==> src/rtl/clock_phase_ctrl_pkg.sv <==
`default_nettype none
// ============================================================================
// Module      : clock_phase_ctrl_pkg
// Description : Shared clocking package. Holds the command op codes, the
//               phase-controller state encoding and the datapath widths used
//               by the controller, its command interface and the clock
//               generator that sits beside it.
// Contents    : cmd_op_e      - command op codes (NOP/SETDIV/SHIFT/STRETCH)
//               ctrl_state_e  - controller state encoding
//               DIV_W, CMD_OP_W, CMD_ARG_W, CNT_W, TCNT_W - field widths
//               tcnt_last()   - last timeout count value for a given TIMEOUT
// Revision    : 1.0 - initial release
// ============================================================================
package clock_phase_ctrl_pkg;

  localparam int DIV_W     = 6;   // clock generator divider select width
  localparam int CMD_OP_W  = 2;   // command op code width
  localparam int CMD_ARG_W = 8;   // command argument width
  localparam int CNT_W     = 8;   // SHIFT/STRETCH cycle counter width
  localparam int TCNT_W    = 16;  // sync timeout counter width

  typedef enum logic [CMD_OP_W-1:0] {
    OP_NOP     = 2'd0,
    OP_SETDIV  = 2'd1,
    OP_SHIFT   = 2'd2,
    OP_STRETCH = 2'd3
  } cmd_op_e;

  typedef enum logic [2:0] {
    ST_IDLE      = 3'd0,
    ST_WAIT_SYNC = 3'd1,
    ST_SHIFT     = 3'd2,
    ST_STRETCH   = 3'd3,
    ST_DONE      = 3'd4
  } ctrl_state_e;

  // The timeout counter holds the number of WAIT_SYNC cycles already spent
  // without sync, so the final permitted cycle is the one where it reads
  // TIMEOUT-1.
  function automatic logic [TCNT_W-1:0] tcnt_last(input int unsigned timeout);
    return TCNT_W'(timeout - 1);
  endfunction

endpackage
`default_nettype wire

==> src/rtl/clock_phase_ctrl_if.sv <==
`default_nettype none
// ============================================================================
// Module      : clock_phase_ctrl_if
// Description : Command handshake bundle between a requester and the clock
//               phase controller. A command transfers on a cycle where
//               cmd_valid and cmd_ready are both high; the requester holds
//               cmd_op/cmd_arg stable until then.
// Signals     : cmd_valid - command offered            (master -> slave)
//               cmd_ready - controller accepts this cycle (slave -> master)
//               cmd_op    - op code, see cmd_op_e       (master -> slave)
//               cmd_arg   - SETDIV divider / cycle count (master -> slave)
// Modports    : master - requester side, slave - controller side
// Revision    : 1.0 - initial release
// ============================================================================
interface clock_phase_ctrl_if;
  import clock_phase_ctrl_pkg::*;

  logic                 cmd_valid;
  logic                 cmd_ready;
  logic [CMD_OP_W-1:0]  cmd_op;
  logic [CMD_ARG_W-1:0] cmd_arg;

  modport master (
    output cmd_valid,
    output cmd_op,
    output cmd_arg,
    input  cmd_ready
  );

  modport slave (
    input  cmd_valid,
    input  cmd_op,
    input  cmd_arg,
    output cmd_ready
  );

endinterface
`default_nettype wire

==> src/rtl/clock_phase_ctrl.sv <==
`default_nettype none
// ============================================================================
// Module      : clock_phase_ctrl
// Description : Command-driven phase controller for an external clock
//               generator. Accepts one command at a time and either retunes
//               the divider on the generator's next sync pulse, holds the
//               generator phase for N cycles, or vetoes its state machine for
//               N cycles after the next sync. Waiting for sync is bounded by
//               TIMEOUT cycles; an expired wait raises a sticky error.
// Parameters  : TIMEOUT  - max cycles spent waiting for sync (1..65535)
//               DIV_INIT - clkdiv value after reset
// Ports       : clk      - system clock, rising edge
//               reset    - asynchronous active-high reset
//               cmd      - command handshake (slave modport)
//               sync     - one-cycle sync pulse from the clock generator
//               clkdiv   - registered divider select to the generator
//               shift    - registered phase-hold to the generator
//               stretch  - registered veto to the generator state machine
//               busy     - a command is in progress
//               done     - one-cycle pulse when a command completes/aborts
//               error    - sticky sync-timeout flag, cleared on next accept
// Revision    : 1.0 - initial release
// ============================================================================
module clock_phase_ctrl
  import clock_phase_ctrl_pkg::*;
#(
  parameter int unsigned       TIMEOUT  = 255,
  parameter logic [DIV_W-1:0]  DIV_INIT = 6'd0
) (
  input  logic               clk,
  input  logic               reset,
  clock_phase_ctrl_if.slave  cmd,
  input  logic               sync,
  output logic [DIV_W-1:0]   clkdiv,
  output logic               shift,
  output logic               stretch,
  output logic               busy,
  output logic               done,
  output logic               error
);

  localparam logic [TCNT_W-1:0] c_tcnt_last = tcnt_last(TIMEOUT);

  // --------------------------------------------------------------------------
  // State and datapath registers
  // --------------------------------------------------------------------------
  ctrl_state_e         r_state;
  cmd_op_e             r_op;        // op latched at acceptance
  logic [DIV_W-1:0]    r_div_new;   // SETDIV target, applied only on sync
  logic [CNT_W-1:0]    r_cnt;       // remaining SHIFT/STRETCH cycles
  logic [TCNT_W-1:0]   r_tcnt;      // WAIT_SYNC cycles already elapsed
  logic [DIV_W-1:0]    r_clkdiv;
  logic                r_shift;
  logic                r_stretch;
  logic                r_done;
  logic                r_error;

  // --------------------------------------------------------------------------
  // Next-state values
  // --------------------------------------------------------------------------
  ctrl_state_e         w_state_nxt;
  cmd_op_e             w_op_nxt;
  logic [DIV_W-1:0]    w_div_new_nxt;
  logic [CNT_W-1:0]    w_cnt_nxt;
  logic [TCNT_W-1:0]   w_tcnt_nxt;
  logic [DIV_W-1:0]    w_clkdiv_nxt;
  logic                w_error_nxt;
  cmd_op_e             w_cmd_op;
  logic                w_arg_zero;

  assign w_cmd_op   = cmd_op_e'(cmd.cmd_op);
  assign w_arg_zero = (cmd.cmd_arg == '0);

  // --------------------------------------------------------------------------
  // State register. The generator-facing strobes are registered copies of
  // the next state, so they switch on the same edge as the state itself and
  // can never overlap (SHIFT and STRETCH are exclusive states).
  // --------------------------------------------------------------------------
  always_ff @(posedge clk or posedge reset) begin
    if (reset) begin
      r_state   <= ST_IDLE;
      r_op      <= OP_NOP;
      r_div_new <= '0;
      r_cnt     <= '0;
      r_tcnt    <= '0;
      r_clkdiv  <= DIV_INIT;
      r_shift   <= 1'b0;
      r_stretch <= 1'b0;
      r_done    <= 1'b0;
      r_error   <= 1'b0;
    end else begin
      r_state   <= w_state_nxt;
      r_op      <= w_op_nxt;
      r_div_new <= w_div_new_nxt;
      r_cnt     <= w_cnt_nxt;
      r_tcnt    <= w_tcnt_nxt;
      r_clkdiv  <= w_clkdiv_nxt;
      r_shift   <= (w_state_nxt == ST_SHIFT);
      r_stretch <= (w_state_nxt == ST_STRETCH);
      r_done    <= (w_state_nxt == ST_DONE);
      r_error   <= w_error_nxt;
    end
  end

  // --------------------------------------------------------------------------
  // Next-state / datapath logic
  // --------------------------------------------------------------------------
  always_comb begin
    w_state_nxt   = r_state;
    w_op_nxt      = r_op;
    w_div_new_nxt = r_div_new;
    w_cnt_nxt     = r_cnt;
    w_tcnt_nxt    = r_tcnt;
    w_clkdiv_nxt  = r_clkdiv;
    w_error_nxt   = r_error;

    unique case (r_state)
      ST_IDLE: begin
        if (cmd.cmd_valid) begin
          w_op_nxt      = w_cmd_op;
          w_div_new_nxt = cmd.cmd_arg[DIV_W-1:0];
          w_tcnt_nxt    = '0;
          w_cnt_nxt     = '0;
          w_error_nxt   = 1'b0;
          unique case (w_cmd_op)
            OP_NOP: begin
              w_state_nxt = ST_DONE;
            end
            OP_SETDIV: begin
              w_state_nxt = ST_WAIT_SYNC;
            end
            OP_SHIFT: begin
              // A zero count completes without ever touching the generator.
              w_cnt_nxt   = cmd.cmd_arg;
              w_state_nxt = w_arg_zero ? ST_DONE : ST_SHIFT;
            end
            OP_STRETCH: begin
              // A zero count skips the sync wait as well.
              w_cnt_nxt   = cmd.cmd_arg;
              w_state_nxt = w_arg_zero ? ST_DONE : ST_WAIT_SYNC;
            end
            default: begin
              w_state_nxt = ST_DONE;
            end
          endcase
        end
      end

      ST_WAIT_SYNC: begin
        // Sync takes priority over the timeout, so a sync landing on the
        // very last permitted cycle still counts as a successful wait.
        if (sync) begin
          w_tcnt_nxt = '0;
          if (r_op == OP_STRETCH) begin
            w_state_nxt = ST_STRETCH;
          end else begin
            w_clkdiv_nxt = r_div_new;
            w_state_nxt  = ST_DONE;
          end
        end else if (r_tcnt == c_tcnt_last) begin
          w_tcnt_nxt  = '0;
          w_error_nxt = 1'b1;
          w_state_nxt = ST_DONE;
        end else begin
          w_tcnt_nxt = r_tcnt + 16'd1;
        end
      end

      ST_SHIFT, ST_STRETCH: begin
        // r_cnt counts the strobe cycles still to be spent, including this
        // one; leaving on 1 gives exactly N high cycles.
        if (r_cnt <= 8'd1) begin
          w_cnt_nxt   = '0;
          w_state_nxt = ST_DONE;
        end else begin
          w_cnt_nxt = r_cnt - 8'd1;
        end
      end

      ST_DONE: begin
        w_state_nxt = ST_IDLE;
      end

      default: begin
        w_state_nxt = ST_IDLE;
      end
    endcase
  end

  // --------------------------------------------------------------------------
  // Outputs
  // --------------------------------------------------------------------------
  assign cmd.cmd_ready = (r_state == ST_IDLE);
  assign busy          = (r_state != ST_IDLE);
  assign clkdiv        = r_clkdiv;
  assign shift         = r_shift;
  assign stretch       = r_stretch;
  assign done          = r_done;
  assign error         = r_error;

endmodule
`default_nettype wire

==> src/flat_wrapper.sv <==
// flat-port wrapper written by rule: the top's interface ports become plain ports
module clock_phase_ctrl_flat import clock_phase_ctrl_pkg::*;
#(
  parameter int unsigned       TIMEOUT  = 255,
  parameter logic [DIV_W-1:0]  DIV_INIT = 6'd0
)
  (clk, reset, sync, clkdiv, shift, stretch, busy, done, error, cmd_cmd_valid, cmd_cmd_op, cmd_cmd_arg, cmd_cmd_ready);
  clock_phase_ctrl_if cmd_i ();
  input  logic clk;
  input  logic reset;
  input  logic sync;
  output logic [DIV_W-1:0] clkdiv;
  output logic shift;
  output logic stretch;
  output logic busy;
  output logic done;
  output logic error;
  input wire logic [$bits(cmd_i.cmd_valid)-1:0] cmd_cmd_valid;
  input wire logic [$bits(cmd_i.cmd_op)-1:0] cmd_cmd_op;
  input wire logic [$bits(cmd_i.cmd_arg)-1:0] cmd_cmd_arg;
  output wire logic [$bits(cmd_i.cmd_ready)-1:0] cmd_cmd_ready;
  assign cmd_i.cmd_valid = cmd_cmd_valid;
  assign cmd_i.cmd_op = cmd_cmd_op;
  assign cmd_i.cmd_arg = cmd_cmd_arg;
  assign cmd_cmd_ready = cmd_i.cmd_ready;
  clock_phase_ctrl #(.TIMEOUT(TIMEOUT), .DIV_INIT(DIV_INIT)) u_core (.clk(clk), .reset(reset), .cmd(cmd_i), .sync(sync), .clkdiv(clkdiv), .shift(shift), .stretch(stretch), .busy(busy), .done(done), .error(error));
endmodule
==> config.mk <==
export PLATFORM = asap7
export DESIGN_NAME = clock_phase_ctrl_flat
export DESIGN_NICKNAME = d
export VERILOG_FILES = /design/src/rtl/clock_phase_ctrl_pkg.sv /design/src/rtl/clock_phase_ctrl_if.sv /design/src/rtl/clock_phase_ctrl.sv /design/src/flat_wrapper.sv
export SDC_FILE = /design/constraint.sdc
export NUM_CORES = 1
export LEC_CHECK = 0
export BUFFER_PORTS_ARGS = -buffer_cell BUFx2_ASAP7_75t_R
export CAP_MARGIN = 10
export CORE_MARGIN = 2.5
export CORE_UTILIZATION = 50
export CORNER = BC
export CTS_CLUSTER_SIZE = 24
export DETAILED_ROUTE_END_ITERATION = 10
export HOLD_SLACK_MARGIN = 12.0
export PLACE_DENSITY_LB_ADDON = 0.12
export SLEW_MARGIN = 20
export SYNTH_ARGS = -nofsm -noshare
export SYNTH_HDL_FRONTEND = slang
export SYNTH_SLANG_ARGS = --single-unit
==> constraint.sdc <==
# times in ps, capacitances in fF
create_clock -name clk -period 280 [get_ports clk]
set_clock_uncertainty 10 [all_clocks]
set_input_delay 28 -clock clk [delete_from_list [all_inputs] [get_ports clk]]
set_output_delay 28 -clock clk [all_outputs]
set_load 1 [all_outputs]
=== Yosys cells after proc, flatten, opt, wreduce, memory -nomap -nowiden ===
Cells that the tools add are included.

* $add $sub $neg: 2
* Multiply operators: 0
* Div/mod/pow operators: 0
* $lt $le $gt $ge: 1
* Eq/ne operators: 14
* Shift operators: 0
* Multiplexer cells: 21
* Bitwise gates (word level): 1
* Reduce and logical (&&, ||, !) cells: 13

{| class="wikitable"
|+ Operators with widths
! operator !! number
|-
| two-way mux 16 bit || 3
|-
| one-hot mux 16 bit (2 select lines) || 1
|-
| two-way mux 8 bit || 3
|-
| two-way mux 3 bit || 7
|-
| adder 16 x 1 -> 16 bit, second input constant || 1
|-
| == test 16 x 8 -> 1 bit, second input constant || 1
|-
| one-hot mux 8 bit (2 select lines) || 1
|-
| == test 3 x 2 -> 1 bit, second input constant || 4
|-
| one-hot mux 3 bit (4 select lines) || 1
|-
| one-hot mux 3 bit (3 select lines) || 1
|-
| less-or-equal comparator 8 x 1 -> 1 bit, second input constant || 1
|-
| zero test 8 bit || 1
|-
| subtractor 8 x 1 -> 8 bit, second input constant || 1
|-
| == test 2 bit, second input constant || 3
|-
| AND reduction 2 bit || 3
|-
| inequality test 2 bit, second input constant || 2
|-
| AND reduction 4 bit || 1
|-
| nonzero test 2 bit || 2
|-
| OR reduction 2 bit || 2
|-
| == test 3 x 1 -> 1 bit, second input constant || 1
|-
| == test 3 bit, second input constant || 1
|-
| zero test 3 bit || 1
|-
| two-way mux 1 bit || 3
|-
| AND reduction 3 bit || 1
|-
| other kinds (6) || 6
|}

* Flip-flop bits (word level): 45
* Latch bits: 0
* RAM bits: 0
* Bits in read-only memories: 0
* Input bits: 14
* Memories kept: 0

=== Depth between registers and ports, before layout ===
Gate-level depths: netlist of the first run.

* Word-level depth: 6
* Gate-level depth with buffers: 7
* Gate-level depth less buffers: 4

=== Worst setup path before layout of the first run ===
Ideal clock, no wire load.

* Path type: register to register
* Start point: register u_core.r_state[0]
* End point: register u_core.r_div_new[5]
* Setup time: 14.6 ps
* Arrival: 175.7 ps
* Required time: 255.4 ps
* Slack: 79.6 ps
* Cell stages (with the launch flop): 7
* Buffers on the path: 2
* Cells stage by stage: DFFASRHQNx1 -> INVx1 -> OR3x1 -> BUFx2 -> BUFx3 -> NAND2x1 -> OA21x2

* Longest elaborated chain between the ends: 2

{| class="wikitable"
|+ Ends and longest elaborated chain
! what !! line !! RTL
|-
| start: declaration || clock_phase_ctrl.sv:47 || <nowiki>ctrl_state_e r_state;</nowiki>
|-
| start signal: assignment || clock_phase_ctrl.sv:92 || <nowiki>r_state <= w_state_nxt;</nowiki>
|-
| zero test 3 bit || clock_phase_ctrl.sv:117 || <nowiki>unique case (r_state)</nowiki>
|-
| AND reduction 2 bit (no line) || - ||
|-
| end signal: assignment || clock_phase_ctrl.sv:94 || <nowiki>r_div_new <= w_div_new_nxt;</nowiki>
|-
| end: declaration || clock_phase_ctrl.sv:49 || <nowiki>logic [DIV_W-1:0] r_div_new;</nowiki>
|}

Every way passes these cells.
A chain may end at the register's enable or synchronous reset.

==> results.sh, run 1 <==
export IMPL_diodes=0
export IMPL_synth_top_cells_by_count="DFFASRHQNx1, INVx1, NAND2x1, OA21x2"
export IMPL_drt_iter0_drc=63
export IMPL_final_hold_violation_count=0
export IMPL_yosysSeqAreaShare_pct=44.5
export IMPL_wl_um=724
export IMPL_crit_required_ps=302
export IMPL_synth_most_common_cell="DFFASRHQNx1"
export IMPL_stdcell_count=409
export IMPL_status="completed"
export IMPL_cts_htree_levels=2
export IMPL_critPathLaunchType="flip-flop"
export IMPL_seqPwrFrac_pct=39.8
export IMPL_core_sq_um=71.9
export IMPL_use_m2_pct=10.8
export IMPL_cp_data_arrival_time_ps=269
export IMPL_ys_types=37
export IMPL_drv_cap=0
export IMPL_num_rows=31
export IMPL_m3_usage_pct=8.69
export IMPL_die_area_sq_um=186
export IMPL_async_flop_share_pct=100
export IMPL_die_w_um=13.7
export IMPL_p_sw_share_pct=41.1
export IMPL_fin_setup_tns_ps=0
export IMPL_clkTransAtPathRegs_ps=30
export IMPL_pre_cts_slack_ps=55.3
export IMPL_start_util_pct=52.1
export IMPL_gp_congestion=0.538
export IMPL_hpwlAfterDp_um=518
export IMPL_routed_via_density=6.51
export IMPL_rsz0062_at_grt="no"
export IMPL_cp_max_fo=19
export IMPL_clk_latency_ps=42
export IMPL_p_leak_nw=20.0
export IMPL_power_internal_uw=577
export IMPL_synth_seq_cells=44
export IMPL_period_share_pct=88.4
export IMPL_synth_area_leaders="DFFASRHQNx1, OA21x2, NAND2x1, INVx1, OA211x2"
export IMPL_track_usage_pct=4.72
export IMPL_ctsLongestPathBuffers=2
export IMPL_cts_buffers=5
export IMPL_worst_pin_slew_ps=127
export IMPL_ant_nets=0
export IMPL_yosys_warnings=1
export IMPL_slew_violations=0
export IMPL_grt_pass1_wl_mm=1.16
export IMPL_syn_cell_area_sq_um=37.5
export IMPL_die_h_um=13.7
export IMPL_critical_path_class="flip-flop to flip-flop"
export IMPL_io_buffers=25
export IMPL_pwr_density_cell_nw_per_um2=22000
export IMPL_wire_per_inst_um=1.77
export IMPL_timing_final_ws_setup_ps=32.5
export IMPL_clock_root_buffer="BUFx2"
export IMPL_final_net_count=360
export IMPL_grt_overflow_total=0
export IMPL_syn2layout_area_growth_pct=18.9
export IMPL_yosysTopAreaCell="DFFASRHQNx1"
export IMPL_pwr_share_comb_pct=48.8
export IMPL_placedCellCount=372
export IMPL_clkPwrFrac_pct=11.4
export IMPL_finalCriticalPeriod_ps=248
export IMPL_p_switching_uw=403
export IMPL_ff2ff_path_depth=6
export IMPL_first_pass_iters=2
export IMPL_grt_max_degree=45
export IMPL_vias=2664
export IMPL_ir_drop_mv=5.36
export IMPL_slew_headroom_pct=60.4
export IMPL_grtUsagem4_pct=1.90
export IMPL_cts_tree="done"
export IMPL_endpoint_kind="flip-flop"
export IMPL_max_freq_mhz=4040
export IMPL_io_pins=26
export IMPL_final_util_pct=62.0
export IMPL_ys_flop_type="DFFASRHQNx1"
export IMPL_grt_busiest_layer="M2"
export IMPL_grt_pass1_vias=2448
export IMPL_drc=0
export IMPL_avgSynthCellArea_sq_um=0.147
export IMPL_setup_violations=0
export IMPL_min_path_type="input port to asynchronous set/reset pin"
export IMPL_synthCells=255
export IMPL_cts_sink_count=44
export IMPL_drive_gt1_share_pct=33.7
export IMPL_cts_repair_resized=0
export IMPL_netlist_area_leader_share_pct=44.5
==> through the flow <==
stage | hold slack, ps | power (mW) | area, sq um
6_report | 13.9 | 0.980 | 44.6
5_1_grt | 12.3 | 1.02 | 44.6
4_1_cts | 12.3 | 0.985 | 44.3
3_5_place_dp | 36.6 | 0.858 | 41.9
3_3_place_gp | 36.5 | 0.856 | 41.9
2_1_floorplan | 21.2 | 0.789 | 39.4
==> sequential cells by signal (all words and copies together), names as in the netlist <==
signal            count
u_core.r_state        2
u_core.stretch        1
u_core.r_cnt          8
u_core.done           1
u_core.r_tcnt        16
u_core.clkdiv         6
u_core.r_div_new      6
u_core.error          1
u_core.r_op           2
u_core.shift          1
==> final timing paths <==
| path | startpoint | to | slack, ps |
|---|---|---|---|
| setup / recovery | u_core.done | u_core.r_cnt[6] | 32 |
| hold / removal | reset | u_core.r_tcnt[9] | 14 |
| setup reg to reg | u_core.done | u_core.r_cnt[6] | 32 |
| hold reg to reg | u_core.r_tcnt[3] | u_core.r_tcnt[3] | 37 |
| max in group asynchronous | reset | u_core.done | 216 |
| min in group clk | cmd_cmd_valid | u_core.r_tcnt[0] | 14 |
==> worst max-delay path, cell delays in order, from the launching register on <==
cell,delay (ps)
DFFASRHQNx1,73
NAND2x1,29
OR3x1,64
AOI21x1,15
BUFx2,19
AOI211x1,9
BUFx2,15
==> power by group through the flow <==
stage	combinational [mW]	clock (mW)	sequential (mW)
4_1_cts	0.481	0.114	0.390
2_1_floorplan	0.413	0	0.376
6_report	0.478	0.111	0.390
5_1_grt	0.504	0.122	0.395
3_3_place_gp	0.460	0	0.395
3_5_place_dp	0.462	0	0.396
==> layout by cell type (no fill, tap or decap) <==
master / instances
INVx3: 3
BUFx2: 59
AO221x1: 2
NAND2x1: 20
TIEHIx1: 44
AO211x2: 1
NOR3x1: 1
AO31x2: 5
OA21x2: 20
AOI211x1: 4
OR3x1: 8
OR5x1: 1
OR4x2: 2
DFFASRHQNx1: 44
NOR2x1: 5
XNOR2x2: 2
AND2x2: 3
BUFx3: 1
AND4x1: 7
AOI221x1: 2
AND5x1: 5
NAND3x1: 2
AO21x1: 13
OA211x2: 13
AO22x1: 6
OR3x2: 2
AO32x1: 4
AND3x1: 6
INVx1: 38
AOI22x1: 2
INVx2: 1
AOI21x1: 5
OA31x2: 2
OR4x1: 8
OAI21x1: 3
OR2x2: 3
==> cell type report <==
type	count	area, sq um
Fill cell	397	27.3
Sequential cell	44	16.7
Tap cell	62	1.81
Timing Repair Buffer	55	4.02
Tie cell	44	1.92
Clock inverter	3	0.219
Inverter	39	1.72
Multi-Input combinational cell	157	17.8
Clock buffer	5	0.365
==> cell families after synthesis <==
family	synth area share [%]
compound gates	27.8
simple gates	18.9
buf+inv	7.82
flops	44.5
xor+xnor	0.856
other cells	0.117
==> layer usage <==
| metal | routed length [um] | up-vias | share of wire (%) |
|---|---|---|---|
| M5 | 33 | 0 | 4.6 |
| M6 | 0 | 0 | 0 |
| M4 | 82 | 22 | 11 |
| M1 | - | 1050 | - |
| M2 | 286 | 1438 | 40 |
| M3 | 321 | 154 | 44 |
| M7 | 0 | - | 0 |
==> repair_timing <==
action / CTS / global route
endpoints found under the hold margin: 68 / 3
setup buffers: 0 / 0
setup endpoints to repair: 0 / 0
hold buffers: 26 / 3
Note: power is estimated with default switching activity, not from simulation.
==> run 2, diff against run 1 <==
--- a/config.mk
+++ b/config.mk
@@ -5,6 +5,7 @@
 export SDC_FILE = /design/constraint.sdc
 export NUM_CORES = 1
 export LEC_CHECK = 0
+export ABC_AREA = 1
 export BUFFER_PORTS_ARGS = -buffer_cell BUFx2_ASAP7_75t_R
 export CAP_MARGIN = 10
 export CORE_MARGIN = 2.5
==> results.sh, run 2 <==
export IMPL_grt_max_degree=45
export IMPL_wl_um=697
export IMPL_num_rows=32
export IMPL_gp_congestion=0.549
export IMPL_r2r_end="u_core.r_cnt[7]"
export IMPL_track_usage_pct=4.48
export IMPL_critical_path_class="flip-flop to flip-flop"
export IMPL_pwr_density_cell_nw_per_um2=20400
export IMPL_grt_pass1_wl_mm=1.16
export IMPL_synthCells=297
export IMPL_fillCellCount=442
export IMPL_hpwlAfterDp_um=530
export IMPL_reg_top3="u_core.r_tcnt x16, u_core.r_cnt x8"
export IMPL_cts_htree_levels=2
export IMPL_synth_area_leaders="DFFASRHQNx1, NOR2x1, NAND2x1, AO21x1, INVx1"
export IMPL_vias=2613
export IMPL_p_leak_nw=22.0
export IMPL_ant_nets=0
export IMPL_multi_input_area_sq_um=20.7
export IMPL_finalCriticalPeriod_ps=225
export IMPL_grt_overflow_total=0
export IMPL_final_common_cell="INVx1"
export IMPL_power_total_uw=969
export IMPL_diodes=0
export IMPL_status="completed"
export IMPL_yosysSeqAreaShare_pct=41.1
export IMPL_period_share_pct=80.5
export IMPL_synth_most_common_cell="INVx1"
export IMPL_final_net_count=398
export IMPL_regArea_sq_um=16.7
export IMPL_drv_cap=0
export IMPL_io_buffers=25
export IMPL_setup_violations=0
export IMPL_critPathSlowestCell="DFFASRHQNx1"
export IMPL_fin_setup_tns_ps=0
export IMPL_final_cell_mix="INVx1, BUFx2, DFFASRHQNx1, TIEHIx1, NOR2x1"
export IMPL_ys_flop_type="DFFASRHQNx1"
export IMPL_cts_tree="done"
export IMPL_ctsLongestPathBuffers=2
export IMPL_rsz0062_at_grt="no"
export IMPL_syn2layout_area_growth_pct=17.1
export IMPL_yosys_warnings=1
export IMPL_yosysTopAreaCell="DFFASRHQNx1"
export IMPL_holdWs_ps=13.6
export IMPL_synth_seq_cells=44
export IMPL_async_flop_share_pct=100
export IMPL_drc=0
export IMPL_ff2ff_path_depth=8
export IMPL_crit_chain="NAND2x2 -> NOR2x2 -> NAND2x2 -> AND2x2 -> INVx3 -> AOI21x1 -> AO21x1 -> BUFx2"
export IMPL_core_sq_um=77.4
export IMPL_wire_per_inst_um=1.55
export IMPL_die_w_um=14.0
export IMPL_cts_buffers=5
export IMPL_grt_pass1_vias=2469
export IMPL_netlist_area_leader_share_pct=41.1
export IMPL_endpoint_kind="flip-flop"
export IMPL_clkTransAtPathRegs_ps=29
export IMPL_cp_common_cell="NAND2x2"
export IMPL_largest_register_ffs=16
export IMPL_worst_pin_slew_ps=103
export IMPL_synth_top_cells_by_count="INVx1, DFFASRHQNx1, NOR2x1"
export IMPL_crit_required_ps=301
export IMPL_min_path_type="input port to asynchronous set/reset pin"
export IMPL_cp_max_fo=17
export IMPL_ys_types=29
export IMPL_syn_cell_area_sq_um=40.6
export IMPL_timing_final_ws_setup_ps=54.7
export IMPL_clock_root_buffer="BUFx2"
export IMPL_drt_iter0_drc=58
export IMPL_max_freq_mhz=4440
export IMPL_die_h_um=14.0
export IMPL_cts_sink_count=44
export IMPL_cts_repair_resized=0
export IMPL_start_util_pct=52.4
export IMPL_reg2reg_slack_ps=55
export IMPL_slew_headroom_pct=67.8
export IMPL_routed_via_density=5.82
export IMPL_critPathLaunchType="flip-flop"
export IMPL_avgSynthCellArea_sq_um=0.137
export IMPL_die_area_sq_um=196
export IMPL_cp_data_arrival_time_ps=246
export IMPL_ir_drop_mv=5.12
export IMPL_io_pins=26
export IMPL_reg2reg_from="u_core.done"
export IMPL_clk_latency_ps=40
export IMPL_pre_cts_slack_ps=68.1
export IMPL_crit_path_max_incr_delay_ps=57
export IMPL_largest_register="u_core.r_tcnt"
export IMPL_final_hold_violation_count=0
export IMPL_drive_gt1_share_pct=23.4
export IMPL_slew_violations=0
export IMPL_first_pass_iters=2
[run 2: cell types whose count changed after synthesis, sizes merged, moves of 10 or more]
cell,delta
OR4,-10
AO21,+14
OR3,-10
OA211,-13
INV,+15
NAND2,+16
OAI22,+10
NOR2,+39
OA21,-17
[run 2: timing repair]
item                                    CTS  global route
setup buffers                             0             0
endpoints found under the setup margin    0             0
hold buffers                             16             0
hold endpoints to repair                 59             0
[run 2: worst max-delay path by stage]
stage	start	endpoint	slack (ps)	depth (start not counted)
floorplan	u_core.r_tcnt[4]	u_core.r_tcnt[11]	90	7
global placement	u_core.done	u_core.r_tcnt[13]	70	7
detailed placement	u_core.done	u_core.r_tcnt[13]	68	7
CTS	u_core.done	u_core.r_cnt[7]	58	8
global route	u_core.done	u_core.r_cnt[7]	49	8
finish	u_core.done	u_core.r_cnt[7]	55	8
[run 2: critical path, delay by kind of cell, from the launching register on]
family                 cells  cell delay [ps]
AO/OA/AOI/OAI              2               23
flip-flops                 1               57
AND/OR/NAND/NOR            4               94
buffers and inverters      2               25
[run 2: logic make-up (layout without fill, tap and decap cells)]
logic type / after synthesis / count (layout) / share of synthesized area (%)
AND/OR/NAND/NOR: 115 / 115 / 28.6
AO/OA/AOI/OAI: 64 / 64 / 17.2
buffers and inverters: 60 / 105 / 7.83
flip-flops: 44 / 44 / 41.1
XOR/XNOR: 13 / 13 / 5.14
other: 1 / 44 / 0.108
[run 2: metrics by stage]
step,cells,util [%],area (sq um)
after floorplan,340,-,42.5
final,449,61.4,47.5
after detailed placement,425,59.0,45.7
after CTS,449,61.4,47.5
after global routing,449,61.4,47.5
after global placement,425,59.0,45.7
[run 2: layer usage]
| layer | wire [um] | up-vias | track usage, % |
|---|---|---|---|
| M1 | - | 1059 | - |
| M2 | 274 | 1437 | 9.56 |
| M3 | 362 | 100 | 9.62 |
| M4 | 41 | 17 | 1.15 |
| M5 | 18 | 0 | 1.21 |
| M6 | 0 | 0 | 0 |
| M7 | 0 | - | 0 |
[run 2: layout make-up]
| class | instances | area share, % |
|---|---|---|
| multi-input cells | 192 | 43.5 |
| flip-flops and latches | 44 | 35.1 |
| repair buffers | 43 | 6.65 |
| inverters | 54 | 5.34 |
| tie cells | 44 | 4.05 |
| well taps | 64 | 3.93 |
| clock buffers | 8 | 1.44 |
[run 2: report_power, final]
part | internal [mW] | leakage (nW) | total (mW) | switching [mW]
sequential | 0.287 | 4.73 | 0.346 | 0.0595
clock | 0.0494 | 0.457 | 0.123 | 0.0740
combinational | 0.208 | 16.8 | 0.500 | 0.292
total | 0.544 | 22.0 | 0.969 | 0.425
==> run 3, diff against run 2 <==
==> constraint.sdc (replaced) <==
# times in ps, capacitances in fF
create_clock -name clk -period 180 [get_ports clk]
set_clock_uncertainty 10 [all_clocks]
set_input_delay 18 -clock clk [delete_from_list [all_inputs] [get_ports clk]]
set_output_delay 18 -clock clk [all_outputs]
set_load 1 [all_outputs]
==> results.sh, run 3 (synthesis gave the netlist of run 2 again) <==
export IMPL_drc=0
export IMPL_placedCellCount=464
export IMPL_track_usage_pct=4.77
export IMPL_clk_latency_ps=41
export IMPL_final_util_pct=69.0
export IMPL_ant_nets=0
export IMPL_die_area_sq_um=196
export IMPL_drt_iter0_drc=53
export IMPL_first_pass_iters=4
export IMPL_syn2layout_area_growth_pct=31.7
export IMPL_core_sq_um=77.4
export IMPL_finalCriticalPeriod_ps=183
export IMPL_slew_violations=0
export IMPL_cts_tree="done"
export IMPL_grt_pass1_vias=2701
export IMPL_cp_data_arrival_time_ps=201
export IMPL_critPathLaunchType="flip-flop"
export IMPL_p_leak_nw=28.5
export IMPL_reg2reg_slack_ps=-3
export IMPL_setup_violations=11
export IMPL_ff2ff_path_depth=7
export IMPL_pwr_share_comb_pct=57.8
export IMPL_gp_congestion=0.539
export IMPL_final_common_cell="BUFx2"
export IMPL_num_rows=32
export IMPL_clock_root_buffer="BUFx2"
export IMPL_grt_pass1_wl_mm=1.24
export IMPL_critical_path_class="flip-flop to flip-flop"
export IMPL_wl_um=763
export IMPL_m2_length_um=329
export IMPL_slew_headroom_pct=87.0
export IMPL_pre_cts_slack_ps=2.02
export IMPL_wl_m4_um=63
export IMPL_worst_pin_slew_ps=41.5
export IMPL_grt_max_degree=20
export IMPL_stdcell_count=510
export IMPL_timing_final_ws_setup_ps=-2.62
export IMPL_clkTransAtPathRegs_ps=30
export IMPL_status="finished with violations"
export IMPL_wire_per_inst_um=1.50
export IMPL_crit_required_ps=198
export IMPL_min_path_type="input port to flip-flop"
export IMPL_period_share_pct=101
export IMPL_holdPathStages=6
export IMPL_vias=2954
export IMPL_power_internal_uw=997
export IMPL_grt_overflow_total=0
export IMPL_endpoint_kind="flip-flop"
export IMPL_die_w_um=14.0
export IMPL_ir_drop_mv=9.06
export IMPL_cts_buffers=5
export IMPL_ctsLongestPathBuffers=2
export IMPL_p_switching_uw=730
export IMPL_reg_top3="u_core.r_tcnt x16, u_core.r_cnt x8"
export IMPL_clkPwrFrac_pct=12.1
export IMPL_final_hold_violation_count=0
export IMPL_routed_via_density=5.79
export IMPL_io_pins=26
export IMPL_cts_htree_levels=2
export IMPL_cts_sink_count=44
export IMPL_final_net_count=459
export IMPL_largest_register="u_core.r_tcnt"
export IMPL_hpwlAfterDp_um=581
export IMPL_die_h_um=14.0
export IMPL_start_util_pct=52.4
export IMPL_p_sw_share_pct=42.3
export IMPL_routed_wl_m3_um=342
export IMPL_drv_cap=0
export IMPL_largest_register_ffs=16
export IMPL_cp_max_fo=6
export IMPL_violations="negative setup slack"
export IMPL_io_buffers=25
export IMPL_drive_gt1_share_pct=35.0
export IMPL_seqPwrFrac_pct=30.1
export IMPL_pwr_density_cell_nw_per_um2=32300
export IMPL_final_cell_mix="BUFx2, INVx1, BUFx3, DFFASRHQNx1, TIEHIx1"
export IMPL_top_layer="M5"
export IMPL_max_freq_mhz=5480
export IMPL_rsz0062_at_grt="yes"
export IMPL_diodes=0
[run 3: changes by cell type in the layout (fill, tap and decap cells not counted), sizes merged]
cell,delta
BUF,+59
INV,+2
[run 3: final timing paths]
kind,start,to
max,u_core.r_state[1],u_core.r_tcnt[15]
min,cmd_cmd_valid,u_core.r_state[1]
max reg2reg,u_core.r_state[1],u_core.r_tcnt[15]
min reg2reg,u_core.error,u_core.error
max in group asynchronous,reset,u_core.r_tcnt[7]
min in group asynchronous,reset,u_core.shift
[run 3: power by group through the flow]
stage,Sequential [mW],Clock [mW],Combinational (mW)
3_5_place_dp,0.530,0,0.901
2_1_floorplan,0.541,0,0.696
4_1_cts,0.521,0.213,0.953
6_report,0.520,0.210,0.997
5_1_grt,0.528,0.224,1.05
3_3_place_gp,0.528,0,0.897
[run 3: metrics by stage]
stage                     power, mW  TNS (ps)  hold slack, ps  instance area, sq um
after detailed placement       1.43         0            25.3                  49.4
final                          1.73     -10.9            14.3                  53.5
after global routing           1.80      -114            12.2                  53.5
after global placement         1.43         0            24.9                  49.4
after CTS                      1.69     -6.85            12.0                  52.6
after floorplan                1.24     -91.4            10.9                  42.6
[run 3: final cells by class]
type / count / area [sq um]
Tie cell: 44 / 1.92
Inverter: 54 / 2.58
Tap cell: 64 / 1.87
Clock buffer: 6 / 0.598
Multi-Input combinational cell: 192 / 21.1
Fill cell: 427 / 24.0
Sequential cell: 44 / 16.7
Timing Repair Buffer: 104 / 8.59
Clock inverter: 2 / 0.160
[run 3: worst max-delay path, cell delays in order, from the launching register on]
cell and delay, ps:
DFFASRHQNx1 53, NAND2x2 12, NOR2x1 17, AND2x2 21, OAI21x1 15, INVx2 19
OAI21x1 12, NAND2x1 9
[run 3: repair_timing]
action	CTS	global route
pin swaps	3	6
gates resized for setup	4	6
hold buffers	31	1
setup endpoints to repair	15	27
setup buffers	1	5
hold endpoints to repair	44	1
[run 3: metal layers]
metal,vias up,track usage [%]
M2,1612,11.9
M7,-,0
M6,0,0
M1,1180,-
M4,29,1.25
M3,133,8.64
M5,0,1.52
